Note: the PDK is modified. The flow below ran on IHP SG13G2 with a modified .lib file, in which the cells' delays, pin capacitances and power were randomly rescaled. The results are therefore not those of the original IHP SG13G2. The other PDK files (.lef, .gds, wire RC) are unchanged.

## config.mk

```make
export PLATFORM = ihp-sg13g2
export DESIGN_NAME = clk_div_multi
export DESIGN_NICKNAME = d
export VERILOG_FILES = /design/src/rtl/clk_div_multi.sv
export SDC_FILE = /design/constraint.sdc
export NUM_CORES = 1
export LEC_CHECK = 0
export ABC_CLOCK_PERIOD_IN_PS = 4400
export BUFFER_PORTS_ARGS = -buffer_cell sg13g2_buf_2
export CORE_AREA = 18 18 102 105
export CTS_CLUSTER_DIAMETER = 60
export CTS_CLUSTER_SIZE = 6
export DETAILED_ROUTE_END_ITERATION = 8
export DIE_AREA = 0 0 120 123
export GPL_TIMING_DRIVEN = 0
export LIB_FILES = /design/modified/sg13g2_stdcell_typ_1p20V_25C.lib
export MAX_ROUTING_LAYER = Metal4
export PLACE_DENSITY = 0.85
export SLEW_MARGIN = 20
export SYNTH_ARGS = -nofsm -noshare
export SYNTH_HDL_FRONTEND = slang
export SYNTH_SLANG_ARGS = --single-unit
```

## constraint.sdc

```tcl
create_clock -name clk -period 4.4 [get_ports clk]
set_input_delay 0 -clock clk [delete_from_list [all_inputs] [get_ports clk]]
set_output_delay 0 -clock clk [all_outputs]
set_load 0.02 [all_outputs]
```

## src/rtl/clk_div_multi.sv

```systemverilog
// Multi-channel programmable clock divider with registered rise/fall strobes.
// Optional coincident-phase pulse on aligned_stb when CLKDIV_ALIGN_STB_EN is defined.
module clk_div_multi #(
  parameter int unsigned NUM_CH = 2,
  parameter int unsigned CNT_W  = 4
) (
  input  logic                    clk,
  input  logic                    reset,
  input  logic                    run,
  input  logic                    resync,
  input  logic [NUM_CH*CNT_W-1:0] div_i,
  input  logic [NUM_CH*CNT_W-1:0] high_i,
  output logic [NUM_CH-1:0]       clk_out,
  output logic [NUM_CH-1:0]       rise_stb,
  output logic [NUM_CH-1:0]       fall_stb,
  output logic                    aligned_stb
);

  logic [CNT_W-1:0] cnt_q [NUM_CH];
  logic [CNT_W-1:0] ps_q  [NUM_CH];
  logic [CNT_W-1:0] hs_q  [NUM_CH];
  logic [CNT_W-1:0] p_ld  [NUM_CH];
  logic [CNT_W-1:0] h_ld  [NUM_CH];
  logic [CNT_W-1:0] cnt_d [NUM_CH];
  logic [NUM_CH-1:0] wrap;
  logic [NUM_CH-1:0] cnt_zero;
  logic              restart;

  assign restart = !reset || resync;

  // Clamped shadow load values and per-channel counter next-state
  always_comb begin
    for (int unsigned c = 0; c < NUM_CH; c++) begin
      p_ld[c] = div_i[c*CNT_W +: CNT_W];
      if (p_ld[c] < CNT_W'(2)) p_ld[c] = CNT_W'(2);
      h_ld[c] = high_i[c*CNT_W +: CNT_W];
      if (h_ld[c] == '0) begin
        h_ld[c] = CNT_W'(1);
      end else if (h_ld[c] > p_ld[c] - CNT_W'(1)) begin
        h_ld[c] = p_ld[c] - CNT_W'(1);
      end
      wrap[c]     = (cnt_q[c] == ps_q[c] - CNT_W'(1));
      cnt_zero[c] = (cnt_q[c] == '0);
      cnt_d[c]    = wrap[c] ? '0 : cnt_q[c] + CNT_W'(1);
    end
  end

  // Shadows only reload on restart or at the wrap edge, so periods never get cut short
  always_ff @(posedge clk) begin
    if (restart) begin
      clk_out  <= '0;
      rise_stb <= '0;
      fall_stb <= '0;
      for (int unsigned c = 0; c < NUM_CH; c++) begin
        cnt_q[c] <= '0;
        ps_q[c]  <= p_ld[c];
        hs_q[c]  <= h_ld[c];
      end
    end else if (run) begin
      for (int unsigned c = 0; c < NUM_CH; c++) begin
        clk_out[c]  <= (cnt_q[c] < hs_q[c]);
        rise_stb[c] <= cnt_zero[c];
        fall_stb[c] <= (cnt_q[c] == hs_q[c]);
        cnt_q[c]    <= cnt_d[c];
        if (wrap[c]) begin
          ps_q[c] <= p_ld[c];
          hs_q[c] <= h_ld[c];
        end
      end
    end else begin
      rise_stb <= '0;
      fall_stb <= '0;
    end
  end

`ifdef CLKDIV_ALIGN_STB_EN
  // All channels at phase 0 on a running edge
  always_ff @(posedge clk) begin
    if (restart) begin
      aligned_stb <= 1'b0;
    end else begin
      aligned_stb <= run && (&cnt_zero);
    end
  end
`else
  assign aligned_stb = 1'b0;
`endif

endmodule

```

## ihp-sg13g2_excerpts/config.mk

```make
# Excerpt of ihp-sg13g2/config.mk
# A value set with ?= is a default, which the design's own settings replace.
export DONT_USE_CELLS += \
sg13g2_lgcp_1 \
sg13g2_sighold \
sg13g2_slgcp_1 \
sg13g2_dfrbp_2
export CORE_MARGIN ?= 17.5
export PLACE_DENSITY ?= 0.65
export MIN_ROUTING_LAYER    ?= Metal2
export MAX_ROUTING_LAYER    ?= Metal5
```

## ihp-sg13g2_excerpts/tech.lef

```lef
# Excerpt of ihp-sg13g2/lef/sg13g2_tech.lef
LAYER Metal1
  TYPE ROUTING ;
  DIRECTION HORIZONTAL ;
  PITCH 0.42 ;
  WIDTH 0.16 ;
END Metal1
LAYER Metal2
  TYPE ROUTING ;
  DIRECTION VERTICAL ;
  PITCH 0.48 ;
  WIDTH 0.20 ;
END Metal2
LAYER Metal3
  TYPE ROUTING ;
  DIRECTION HORIZONTAL ;
  PITCH 0.42 ;
  WIDTH 0.20 ;
END Metal3
LAYER Metal4
  TYPE ROUTING ;
  DIRECTION VERTICAL ;
  PITCH 0.48 ;
  WIDTH 0.20 ;
END Metal4
LAYER Metal5
  TYPE ROUTING ;
  DIRECTION HORIZONTAL ;
  PITCH 0.42 ;
  WIDTH 0.20 ;
END Metal5
# Excerpt of ihp-sg13g2/lef/sg13g2_stdcell.lef
SITE CoreSite
  CLASS CORE ;
  SIZE 0.48 BY 3.78 ;
END CoreSite
```

## ihp-sg13g2_excerpts/setRC.tcl

```tcl
# Excerpt of ihp-sg13g2/setRC.tcl
# Resistance in kohm and capacitance in pF, per um of wire. Final timing uses extracted values instead.
set_layer_rc -layer Metal2 -resistance 2.53519E-03 -capacitance 1.69121E-04
set_layer_rc -layer Metal3 -resistance 1.54329E-03 -capacitance 1.82832E-04
set_layer_rc -layer Metal4 -resistance 6.31424E-04 -capacitance 1.66454E-04
set_layer_rc -layer Metal5 -resistance 6.84051E-04 -capacitance 8.57431E-05
set_wire_rc -signal -resistance 2.07259E-03 -capacitance 1.73072E-04
set_wire_rc -clock -resistance 2.48603E-03 -capacitance 1.44812E-04
```

## ihp-sg13g2_excerpts/modified/cells.lib

```liberty
/* Modified .lib (not the original IHP SG13G2 values) */
/* An excerpt, not the whole library; the values are the modified ones that the flow read. It holds,
   for a selection of cell families, the type with the most instances after synthesis. Some cells of
   the worst setup path after layout are included. Delay tables are given for some arcs of that
   path, cut to the rows and columns near its slews and loads. Of an arc's conditions, only those
   that set its delay on the path are kept. The other tables are samples, cut to their first index
   points. Everything else is left out. */
/* /design/modified/sg13g2_stdcell_typ_1p20V_25C.lib (modified) */
library (sg13g2_stdcell_typ_1p20V_25C) {
  delay_model : table_lookup;
  capacitive_load_unit (1,pf);
  leakage_power_unit : "1pW";
  time_unit : "1ns";
  voltage_unit : "1V";
  nom_voltage : 1.2;
  power_lut_template (POWER_7x7ds1) {
    variable_1 : input_transition_time;
    variable_2 : total_output_net_capacitance;
  }
  lu_table_template (TIMING_DELAY_7x7ds1) {
    variable_1 : input_net_transition;
    variable_2 : total_output_net_capacitance;
  }
  power_lut_template (passive_POWER_7x1ds1) {
    variable_1 : input_transition_time;
  }
  cell (sg13g2_a21o_2) {
    area : 14.5152;
    pin (X) {
      direction : "output";
      function : "((A1*A2)+B1)";
      max_capacitance : 0.6;
      timing () {
        related_pin : "A1";
        timing_sense : positive_unate;
        timing_type : combinational;
        when : "!B1";
        cell_rise (TIMING_DELAY_7x7ds1) {
          index_1 ("0.174, 0.3294");
          index_2 ("0.001, 0.0468");
          values ( \
            "0.154306, 0.235285", \
            "0.194976, 0.279901" \
          );
        }
      }
    }
    pin (A1) {
      direction : "input";
      capacitance : 0.00240595;
      rise_capacitance : 0.00237765;
      fall_capacitance : 0.00243425;
    }
    pin (A2) {
      direction : "input";
      capacitance : 0.00240068;
      rise_capacitance : 0.00242314;
      fall_capacitance : 0.00237821;
    }
    pin (B1) {
      direction : "input";
      capacitance : 0.00228128;
      rise_capacitance : 0.00232007;
      fall_capacitance : 0.00224249;
    }
  }
  cell (sg13g2_a21oi_1) {
    area : 9.072;
    cell_leakage_power : 40.0669;
    pin (Y) {
      direction : "output";
      function : "!((A1*A2)+B1)";
      max_capacitance : 0.3;
    }
    pin (A1) {
      direction : "input";
      capacitance : 0.00250155;
      rise_capacitance : 0.00247831;
      fall_capacitance : 0.00252479;
    }
    pin (A2) {
      direction : "input";
      capacitance : 0.00253108;
      rise_capacitance : 0.00256953;
      fall_capacitance : 0.00249262;
    }
    pin (B1) {
      direction : "input";
      capacitance : 0.00238898;
      rise_capacitance : 0.0024475;
      fall_capacitance : 0.00233047;
    }
  }
  cell (sg13g2_and2_1) {
    area : 9.072;
    cell_leakage_power : 49.5396;
    pin (X) {
      direction : "output";
      function : "(A*B)";
      max_capacitance : 0.3;
      timing () {
        related_pin : "A";
        timing_sense : positive_unate;
        timing_type : combinational;
        cell_rise (TIMING_DELAY_7x7ds1) {
          index_1 ("0.0186, 0.0966");
          index_2 ("0.001, 0.0234, 0.039");
          values ( \
            "0.121987, 0.248551, 0.328964", \
            "0.181216, 0.309571, 0.389844" \
          );
        }
      }
    }
    pin (A) {
      direction : "input";
      capacitance : 0.00244086;
      rise_capacitance : 0.0024426;
      fall_capacitance : 0.00243911;
    }
    pin (B) {
      direction : "input";
      capacitance : 0.00243468;
      rise_capacitance : 0.00248592;
      fall_capacitance : 0.00238343;
    }
  }
  cell (sg13g2_buf_1) {
    area : 7.2576;
    cell_leakage_power : 77.2219;
    pin (X) {
      direction : "output";
      function : "A";
      max_capacitance : 0.3;
    }
    pin (A) {
      direction : "input";
      capacitance : 0.00271607;
      rise_capacitance : 0.00275128;
      fall_capacitance : 0.00268086;
    }
  }
  cell (sg13g2_buf_8) {
    area : 23.5872;
    pin (X) {
      direction : "output";
      function : "A";
      max_capacitance : 2.4;
      timing () {
        related_pin : "A";
        timing_sense : positive_unate;
        timing_type : combinational;
        cell_rise (TIMING_DELAY_7x7ds1) {
          index_1 ("0.0186, 0.0966, 0.174");
          index_2 ("0.001, 0.1872");
          values ( \
            "0.0614574, 0.141582", \
            "0.103046, 0.184465", \
            "0.130104, 0.213682" \
          );
        }
      }
    }
    pin (A) {
      direction : "input";
      capacitance : 0.0102789;
      rise_capacitance : 0.0104506;
      fall_capacitance : 0.0101073;
    }
  }
  cell (sg13g2_dfrbpq_1) {
    area : 48.9888;
    cell_leakage_power : 214.417;
    pin (Q) {
      direction : "output";
      function : "IQ";
      max_capacitance : 0.3;
      timing () {
        related_pin : "CLK";
        timing_sense : non_unate;
        timing_type : rising_edge;
        cell_rise (TIMING_DELAY_7x7ds1) {
          index_1 ("0.0186, 0.0966");
          index_2 ("0.001, 0.0234, 0.039");
          values ( \
            "0.171943, 0.243712, 0.291359", \
            "0.213271, 0.285672, 0.333447" \
          );
        }
      }
    }
    pin (CLK) {
      direction : "input";
      capacitance : 0.00274198;
      rise_capacitance : 0.00293966;
      fall_capacitance : 0.00251136;
      internal_power () {
        rise_power (passive_POWER_7x1ds1) {
          index_1 ("0.0186, 0.0966");
          values ( \
            "0.0122619, 0.0118332" \
          );
        }
      }
    }
    pin (D) {
      direction : "input";
      capacitance : 0.00140542;
      rise_capacitance : 0.00139543;
      fall_capacitance : 0.00141542;
    }
    pin (RESET_B) {
      direction : "input";
      capacitance : 0.00503579;
      rise_capacitance : 0.00504562;
      fall_capacitance : 0.0050276;
    }
    ff (IQ,IQN) {
      clear : "RESET_B'";
      clocked_on : "CLK";
      next_state : "D";
    }
  }
  cell (sg13g2_inv_1) {
    area : 5.4432;
    cell_leakage_power : 34.6518;
    pin (Y) {
      direction : "output";
      function : "!(A)";
      max_capacitance : 0.3;
      timing () {
        related_pin : "A";
        timing_sense : negative_unate;
        timing_type : combinational;
        cell_rise (TIMING_DELAY_7x7ds1) {
          index_1 ("0.0186, 0.0966, 0.174");
          index_2 ("0.001, 0.0234, 0.039");
          values ( \
            "0.03496, 0.144325, 0.217833", \
            "0.0677168, 0.216544, 0.292981", \
            "0.0840808, 0.273751, 0.359103" \
          );
        }
      }
    }
    pin (A) {
      direction : "input";
      capacitance : 0.0029248;
      rise_capacitance : 0.00297758;
      fall_capacitance : 0.00287202;
    }
  }
  cell (sg13g2_mux2_1) {
    area : 18.144;
    cell_leakage_power : 108.389;
    pin (X) {
      direction : "output";
      function : "(!S*A0)+(S*A1)";
      max_capacitance : 0.3;
      timing () {
        related_pin : "S";
        timing_sense : negative_unate;
        timing_type : combinational;
        when : "(A0 * !A1)";
        cell_fall (TIMING_DELAY_7x7ds1) {
          index_1 ("0.0966, 0.174");
          index_2 ("0.001, 0.0234, 0.039");
          values ( \
            "0.240789, 0.333196, 0.383944", \
            "0.270572, 0.362814, 0.413771" \
          );
        }
      }
      internal_power () {
        related_pin : "S";
        rise_power (POWER_7x7ds1) {
          index_1 ("0.0186, 0.0966");
          index_2 ("0.001, 0.0234, 0.039");
          values ( \
            "0.00680758, 0.00709303, 0.00711365", \
            "0.00673907, 0.00701005, 0.00705385" \
          );
        }
      }
    }
    pin (A0) {
      direction : "input";
      capacitance : 0.00216883;
      rise_capacitance : 0.00220195;
      fall_capacitance : 0.0021357;
    }
    pin (A1) {
      direction : "input";
      capacitance : 0.00225;
      rise_capacitance : 0.00228298;
      fall_capacitance : 0.00221701;
    }
    pin (S) {
      direction : "input";
      capacitance : 0.00393924;
      rise_capacitance : 0.00397534;
      fall_capacitance : 0.00390314;
    }
  }
  cell (sg13g2_nand2_1) {
    area : 7.2576;
    cell_leakage_power : 51.9972;
    pin (Y) {
      direction : "output";
      function : "!(A*B)";
      max_capacitance : 0.3;
    }
    pin (A) {
      direction : "input";
      capacitance : 0.00282821;
      rise_capacitance : 0.00286909;
      fall_capacitance : 0.00278734;
    }
    pin (B) {
      direction : "input";
      capacitance : 0.00291856;
      rise_capacitance : 0.00303411;
      fall_capacitance : 0.002803;
    }
  }
  cell (sg13g2_nand3b_1) {
    area : 12.7008;
    pin (Y) {
      direction : "output";
      function : "!(!A_N*B*C)";
      max_capacitance : 0.3;
      timing () {
        related_pin : "B";
        timing_sense : negative_unate;
        timing_type : combinational;
        cell_rise (TIMING_DELAY_7x7ds1) {
          index_1 ("0.0186, 0.0966, 0.174");
          index_2 ("0.001, 0.0234, 0.039");
          values ( \
            "0.0402634, 0.128678, 0.188598", \
            "0.0787113, 0.188523, 0.250042", \
            "0.0997573, 0.236691, 0.304461" \
          );
        }
      }
    }
    pin (A_N) {
      direction : "input";
      capacitance : 0.00217811;
      rise_capacitance : 0.00220747;
      fall_capacitance : 0.00214874;
    }
    pin (B) {
      direction : "input";
      capacitance : 0.00291363;
      rise_capacitance : 0.00301721;
      fall_capacitance : 0.00281003;
    }
    pin (C) {
      direction : "input";
      capacitance : 0.00293004;
      rise_capacitance : 0.00304893;
      fall_capacitance : 0.00281116;
    }
  }
  cell (sg13g2_nor2_1) {
    area : 7.2576;
    cell_leakage_power : 37.3156;
    pin (Y) {
      direction : "output";
      function : "!(A+B)";
      max_capacitance : 0.3;
      timing () {
        related_pin : "A";
        timing_sense : negative_unate;
        timing_type : combinational;
        cell_rise (TIMING_DELAY_7x7ds1) {
          index_1 ("0.0186, 0.0966, 0.174");
          index_2 ("0.001, 0.0234, 0.039");
          values ( \
            "0.0486596, 0.200584, 0.304727", \
            "0.0761083, 0.236686, 0.34118", \
            "0.0910229, 0.268187, 0.374014" \
          );
        }
      }
    }
    pin (A) {
      direction : "input";
      capacitance : 0.00243254;
      rise_capacitance : 0.00240974;
      fall_capacitance : 0.00245534;
    }
    pin (B) {
      direction : "input";
      capacitance : 0.00233525;
      rise_capacitance : 0.00239422;
      fall_capacitance : 0.00227627;
    }
  }
  cell (sg13g2_o21ai_1) {
    area : 9.072;
    cell_leakage_power : 63.32;
    pin (Y) {
      direction : "output";
      function : "!((A1+A2)*B1)";
      max_capacitance : 0.3;
      timing () {
        related_pin : "A2";
        timing_sense : negative_unate;
        timing_type : combinational;
        cell_rise (TIMING_DELAY_7x7ds1) {
          index_1 ("0.0186, 0.0966");
          index_2 ("0.001, 0.0234");
          values ( \
            "0.0725199, 0.268291", \
            "0.108993, 0.31247" \
          );
        }
      }
      internal_power () {
        related_pin : "B1";
        rise_power (POWER_7x7ds1) {
          index_1 ("0.0186, 0.0966, 0.174");
          index_2 ("0.001, 0.0234");
          values ( \
            "0.00139817, 0.00182217", \
            "0.00127155, 0.00162731", \
            "0.00139397, 0.00150788" \
          );
        }
      }
    }
    pin (A1) {
      direction : "input";
      capacitance : 0.00360756;
      rise_capacitance : 0.00370667;
      fall_capacitance : 0.00350844;
    }
    pin (A2) {
      direction : "input";
      capacitance : 0.00357444;
      rise_capacitance : 0.00377447;
      fall_capacitance : 0.00337442;
    }
    pin (B1) {
      direction : "input";
      capacitance : 0.0034343;
      rise_capacitance : 0.00353059;
      fall_capacitance : 0.00333801;
    }
  }
  cell (sg13g2_or2_1) {
    area : 9.072;
    cell_leakage_power : 76.9797;
    pin (X) {
      direction : "output";
      function : "(A+B)";
      max_capacitance : 0.3;
      timing () {
        related_pin : "A";
        timing_sense : positive_unate;
        timing_type : combinational;
        cell_rise (TIMING_DELAY_7x7ds1) {
          index_1 ("0.0186, 0.0966, 0.174");
          index_2 ("0.001, 0.0234, 0.039");
          values ( \
            "0.0839864, 0.182288, 0.247003", \
            "0.13936, 0.238442, 0.303236", \
            "0.175071, 0.275447, 0.34018" \
          );
        }
      }
    }
    pin (A) {
      direction : "input";
      capacitance : 0.00222187;
      rise_capacitance : 0.00221337;
      fall_capacitance : 0.00223037;
    }
    pin (B) {
      direction : "input";
      capacitance : 0.00206741;
      rise_capacitance : 0.00211406;
      fall_capacitance : 0.00202074;
    }
  }
  cell (sg13g2_tiehi) {
    area : 7.2576;
    cell_leakage_power : 35.4203;
    pin (L_HI) {
      direction : "output";
      function : "1";
    }
  }
  cell (sg13g2_xnor2_1) {
    area : 14.5152;
    pin (Y) {
      direction : "output";
      function : "!(A^B)";
      max_capacitance : 0.3;
      timing () {
        related_pin : "A";
        timing_sense : non_unate;
        timing_type : combinational;
        cell_rise (TIMING_DELAY_7x7ds1) {
          index_1 ("0.0186, 0.0966, 0.174");
          index_2 ("0.001, 0.0234, 0.039");
          values ( \
            "0.0630995, 0.216241, 0.320563", \
            "0.0950478, 0.253556, 0.3583", \
            "0.114895, 0.285786, 0.391434" \
          );
        }
      }
    }
    pin (A) {
      direction : "input";
      capacitance : 0.00652128;
      rise_capacitance : 0.00655978;
      fall_capacitance : 0.00648278;
    }
    pin (B) {
      direction : "input";
      capacitance : 0.00590244;
      rise_capacitance : 0.00592715;
      fall_capacitance : 0.00587773;
    }
  }
  cell (sg13g2_xor2_1) {
    area : 14.5152;
    cell_leakage_power : 109.042;
    pin (X) {
      direction : "output";
      function : "(A^B)";
      max_capacitance : 0.3;
    }
    pin (A) {
      direction : "input";
      capacitance : 0.00666451;
      rise_capacitance : 0.00674383;
      fall_capacitance : 0.00658518;
    }
    pin (B) {
      direction : "input";
      capacitance : 0.00595731;
      rise_capacitance : 0.00605145;
      fall_capacitance : 0.00586316;
    }
  }
}
```

Results with the modified .lib:
### Cells and area after synthesis, for the excerpt's cell types

Cells by type:

| cell | number | area of all instances (um2) |
|---|---|---|
| dfrbpq_1 | 30 | 1469.7 |
| o21ai_1 | 24 | 217.7 |
| nor2_1 | 19 | 137.9 |
| inv_1 | 17 | 92.5 |
| nand2_1 | 16 | 116.1 |
| a21oi_1 | 15 | 136.1 |
| mux2_1 | 12 | 217.7 |
| and2_1 | 7 | 63.5 |
| or2_1 | 7 | 63.5 |
| buf_1 | 6 | 43.5 |
| xor2_1 | 5 | 72.6 |
| xnor2_1 | 4 | 58.1 |
| nand3b_1 | 4 | 50.8 |
| buf_8 | 1 | 23.6 |
| a21o_2 | 1 | 14.5 |
| tiehi | 1 | 7.3 |
| types not in the excerpt (14) | 86 | 917.9 |
| total | 255 | 3703.0 |

### Worst setup path after layout, arc by arc

Extracted parasitics: loads include the wires, and delays are computed at the effective capacitance, not at the whole load.

| launch | value |
|---|---|
| path type | register -> register |
| clock arrival at the launching flip-flop | 0.2530 ns |

Arc by arc:

| cell | pins | edges | wire delay to the input (ns) | slew at the input (ns) | fanout | load capacitance (pF) | arc delay (ns) |
|---|---|---|---|---|---|---|---|
| dfrbpq_1 | CLK->Q | rise->rise | 0.0000 | 0.0407 | 6 | 0.0342 | 0.2882 |
| xnor2_1 | A->Y | rise->rise | 0.0006 | 0.1583 | 2 | 0.0086 | 0.1676 |
| mux2_1 | S->X | rise->fall | 0.0001 | 0.1249 | 1 | 0.0040 | 0.2640 |
| o21ai_1 | A2->Y | fall->rise | 0.0000 | 0.0539 | 5 | 0.0217 | 0.2732 |
| a21o_2 | A1->X | rise->rise | 0.0002 | 0.3073 | 2 | 0.0148 | 0.2146 |
| buf_8 | A->X | rise->rise | 0.0002 | 0.0553 | 3 | 0.0106 | 0.0852 |
| buf_1 | A->X | rise->rise | 0.0000 | 0.0227 | 8 | 0.0362 | 0.1679 |
| nand4_1 | A->Y | rise->fall | 0.0001 | 0.1681 | 1 | 0.0046 | 0.1826 |
| nand3b_1 | B->Y | fall->rise | 0.0000 | 0.1522 | 1 | 0.0021 | 0.1000 |

| end of the path | value |
|---|---|
| data arrival time | 1.9974 ns |
| data required time | 4.5093 ns |
| slack | 2.5119 ns |

Results with the modified .lib:
==> metrics.txt <==
chip width 120 um; setup TNS 0 ns; Setup crit end kind register; CP startpoint kind register; Clock power frac 17.9%; Metal3 WL 2762 um; total CTS buffers 9; Comb pwr share 14.3%; # H-tree levels 3; GR Util All Layers 8.822%; die area 14760 um^2; initial antenna violation count 0; switching portion of total power 19.31%; max-capacitance violation count 0; reg2reg start cnt_q[0][3]; # rows 22; FMAX 529.6 MHz; Yosys top cell area share 39.69%; routed len/inst 19.39 um; share of cells above drive strength 1 11.04%; Netlist cell types 30; relative slew slack 87.74%; sequential power share 67.8%; status completed; Detailed Routing Iterations Pass 1 4; routed length on Metal2 3184 um; pre-CTS WS 2.520 ns; RSZ-0062 raised after global routing no; DPL Wire Length 5063 um; first-pass GRT wire length 10890 um; final setup fails 0; clock latency on the worst-skew pair 0.25 ns; cell count after synthesis 255; core area 6946 um^2; sequential share of the synthesized area 39.69%; Total Routed Length 6320 um; Least-Margin Pin Slew 0.3073 ns; DR WL Metal4 372 um; Tmin final 1.888 ns; fin. max-slew vios 0; fin crit share 42.91%; Hold Buf Count CTS 0; Yosys top cell by area dfrbpq_1; worst hold start run; grt total ovfl 0; Final GP Congestion 0.6364; HP Class in2reg; critical path type reg2reg; CTS tree done; CP Launch Point cnt_q[0][3]; Net Switching 0.0001297 W; max-fanout violation count 0; Nets 346; clk buf depth 2; clk_skew 0.003553 ns; Routed Antenna Nets 0; Area contributors post-synth dfrbpq_1, mux2_1, o21ai_1; synthesis-to-finish area growth 16.81%; worst path arrival time 2.00 ns; IO Pins 27; pwr dens 155.3 nW/um^2; root buf cell buf_4; internal power 0.0005419 W; #FFs+latches synth 30; FILL cells 391; Initial Util 53.32%; Worst Path Max Fanout 8; via count 1965; syn avg cell area 14.52 um^2; Critical Path RT 4.51 ns; Fin. Hold Viols 0; routed vias/inst 6.028; vias in the first global route 2008; CTS resizes 0; IO Port Bufs 25; final setup margin 2.512 ns; clock slew at reported path FFs 0.04 ns; setup bufs post-CTS 0; DRC 0; CTS Sinks 30; die height 123 um; maximum VDD drop 0.001380 V; synthesized area 3703 um^2; Tap Count 0; Synth warnings 1; largest net degree at the start of global routing 9; Initial DRC Count 121; ant diodes 0; Pleak 103.9 nW
[sequential cells by signal (all words and copies together), names as in the netlist]
name and cells:
cnt_q 8, hs_q 8, ps_q 8, clk_out 2, fall_stb 2, rise_stb 2
[kinds of logic after synthesis]
family	count (synthesis)	synth area share, %
compound gates	60	16.95
xor+xnor	9	3.528
buf+inv	24	4.312
flops	30	39.69
mux	12	5.880
other cells	2	0.3920
simple gates	118	29.25
[power groups by stage]
| stage | Clock (W) | Sequential, W | Combinational [W] |
|---|---|---|---|
| final | 0.000120 | 0.000455 | 0.0000962 |
| after global placement | 0 | 0.000459 | 0.0000894 |
| after global routing | 0.000138 | 0.000458 | 0.000110 |
| after detailed placement | 0 | 0.000460 | 0.0000947 |
| after floorplan | 0 | 0.000456 | 0.0000683 |
| after CTS | 0.000124 | 0.000455 | 0.0000949 |
[worst paths after layout]
kind,endpoint,slack (ns),cells past startpoint
worst max-delay path,hs_q[0][2],2.51,8
worst min register to register,clk_out[0],0.34,2
worst min-delay path,clk_out[1],0.03,3
worst max register to register,hs_q[0][2],2.51,8
[final cells by class]
type / count / area, um^2 / share of cell area [%]
repair buffers: 31 / 270.3 / 6.250
plain buffers: 7 / 67.13 / 1.552
flip-flops and latches: 30 / 1470 / 33.98
clock inverters: 2 / 10.89 / 0.2517
clock buffers: 9 / 130.6 / 3.020
inverters: 17 / 92.53 / 2.139
multi-input cells: 199 / 2059 / 47.61
tie cells: 31 / 225.0 / 5.201
[per-stage QoR]
step                      instances  hold WS (ns)  instance area [um^2]  utilization (%)  power [W]
after global placement          309        0.2696                  4140            59.61  0.0005482
after detailed placement        315        0.2691                  4184            60.24  0.0005545
after global routing            326       0.02221                  4326            62.28  0.0007053
after CTS                       326       0.01741                  4326            62.28  0.0006746
after floorplan                 284        0.1426                  3914                -  0.0005246
final                           326       0.02769                  4326            62.28  0.0006717
[cells in the final DEF, fill, tap and decap left out]
| cell | Yosys | layout |
|---|---|---|
| buf_1 | 6 | 12 |
| inv_1 | 17 | 19 |
| xnor2_1 | 4 | 4 |
| nand3_1 | 8 | 8 |
| xor2_1 | 5 | 5 |
| nand3b_1 | 4 | 4 |
| buf_2 | 0 | 25 |
| nor2b_1 | 11 | 11 |
| o21ai_1 | 24 | 24 |
| a22oi_1 | 5 | 5 |
| a21o_1 | 7 | 7 |
| or4_1 | 1 | 1 |
| nand2b_1 | 9 | 9 |
| buf_8 | 1 | 1 |
| and4_1 | 2 | 2 |
| tiehi | 1 | 30 |
| dfrbpq_1 | 30 | 30 |
| a21o_2 | 1 | 1 |
| and3_1 | 1 | 1 |
| nand2_1 | 16 | 16 |
| buf_4 | 0 | 9 |
| tielo | 1 | 1 |
| nand4_1 | 9 | 9 |
| or2_1 | 7 | 7 |
| a221oi_1 | 8 | 8 |
| a21oi_1 | 15 | 15 |
| and2_1 | 7 | 7 |
| mux2_1 | 12 | 12 |
| nor3_1 | 15 | 15 |
| nor4_1 | 4 | 4 |
| or3_1 | 5 | 5 |
| nor2_1 | 19 | 19 |
[critical path: stages, from the launching register on]
cell,delay (ns)
dfrbpq_1,0.29
xnor2_1,0.17
mux2_1,0.26
o21ai_1,0.27
a21o_2,0.21
buf_8,0.09
buf_1,0.17
nand4_1,0.18
nand3b_1,0.10
[per-layer routing]
metal	vias to the layer above	part of all wire, %	track usage [%]
Metal1	1050	-	-
Metal2	833	50	16.27
Metal3	82	44	9.737
Metal4	0	5.9	0.2170
Metal5	-	0	-
[synth_stat cells]
master	instances
nor3_1	15
tiehi	1
a21o_2	1
or3_1	5
inv_1	17
nor2_1	19
and3_1	1
a221oi_1	8
a21oi_1	15
a21o_1	7
a22oi_1	5
tielo	1
buf_8	1
buf_1	6
and4_1	2
or4_1	1
xnor2_1	4
nand4_1	9
nor4_1	4
dfrbpq_1	30
mux2_1	12
nand2b_1	9
or2_1	7
o21ai_1	24
nand2_1	16
and2_1	7
nand3_1	8
nor2b_1	11
xor2_1	5
nand3b_1	4
Note: power is estimated with default switching activity, not from simulation.
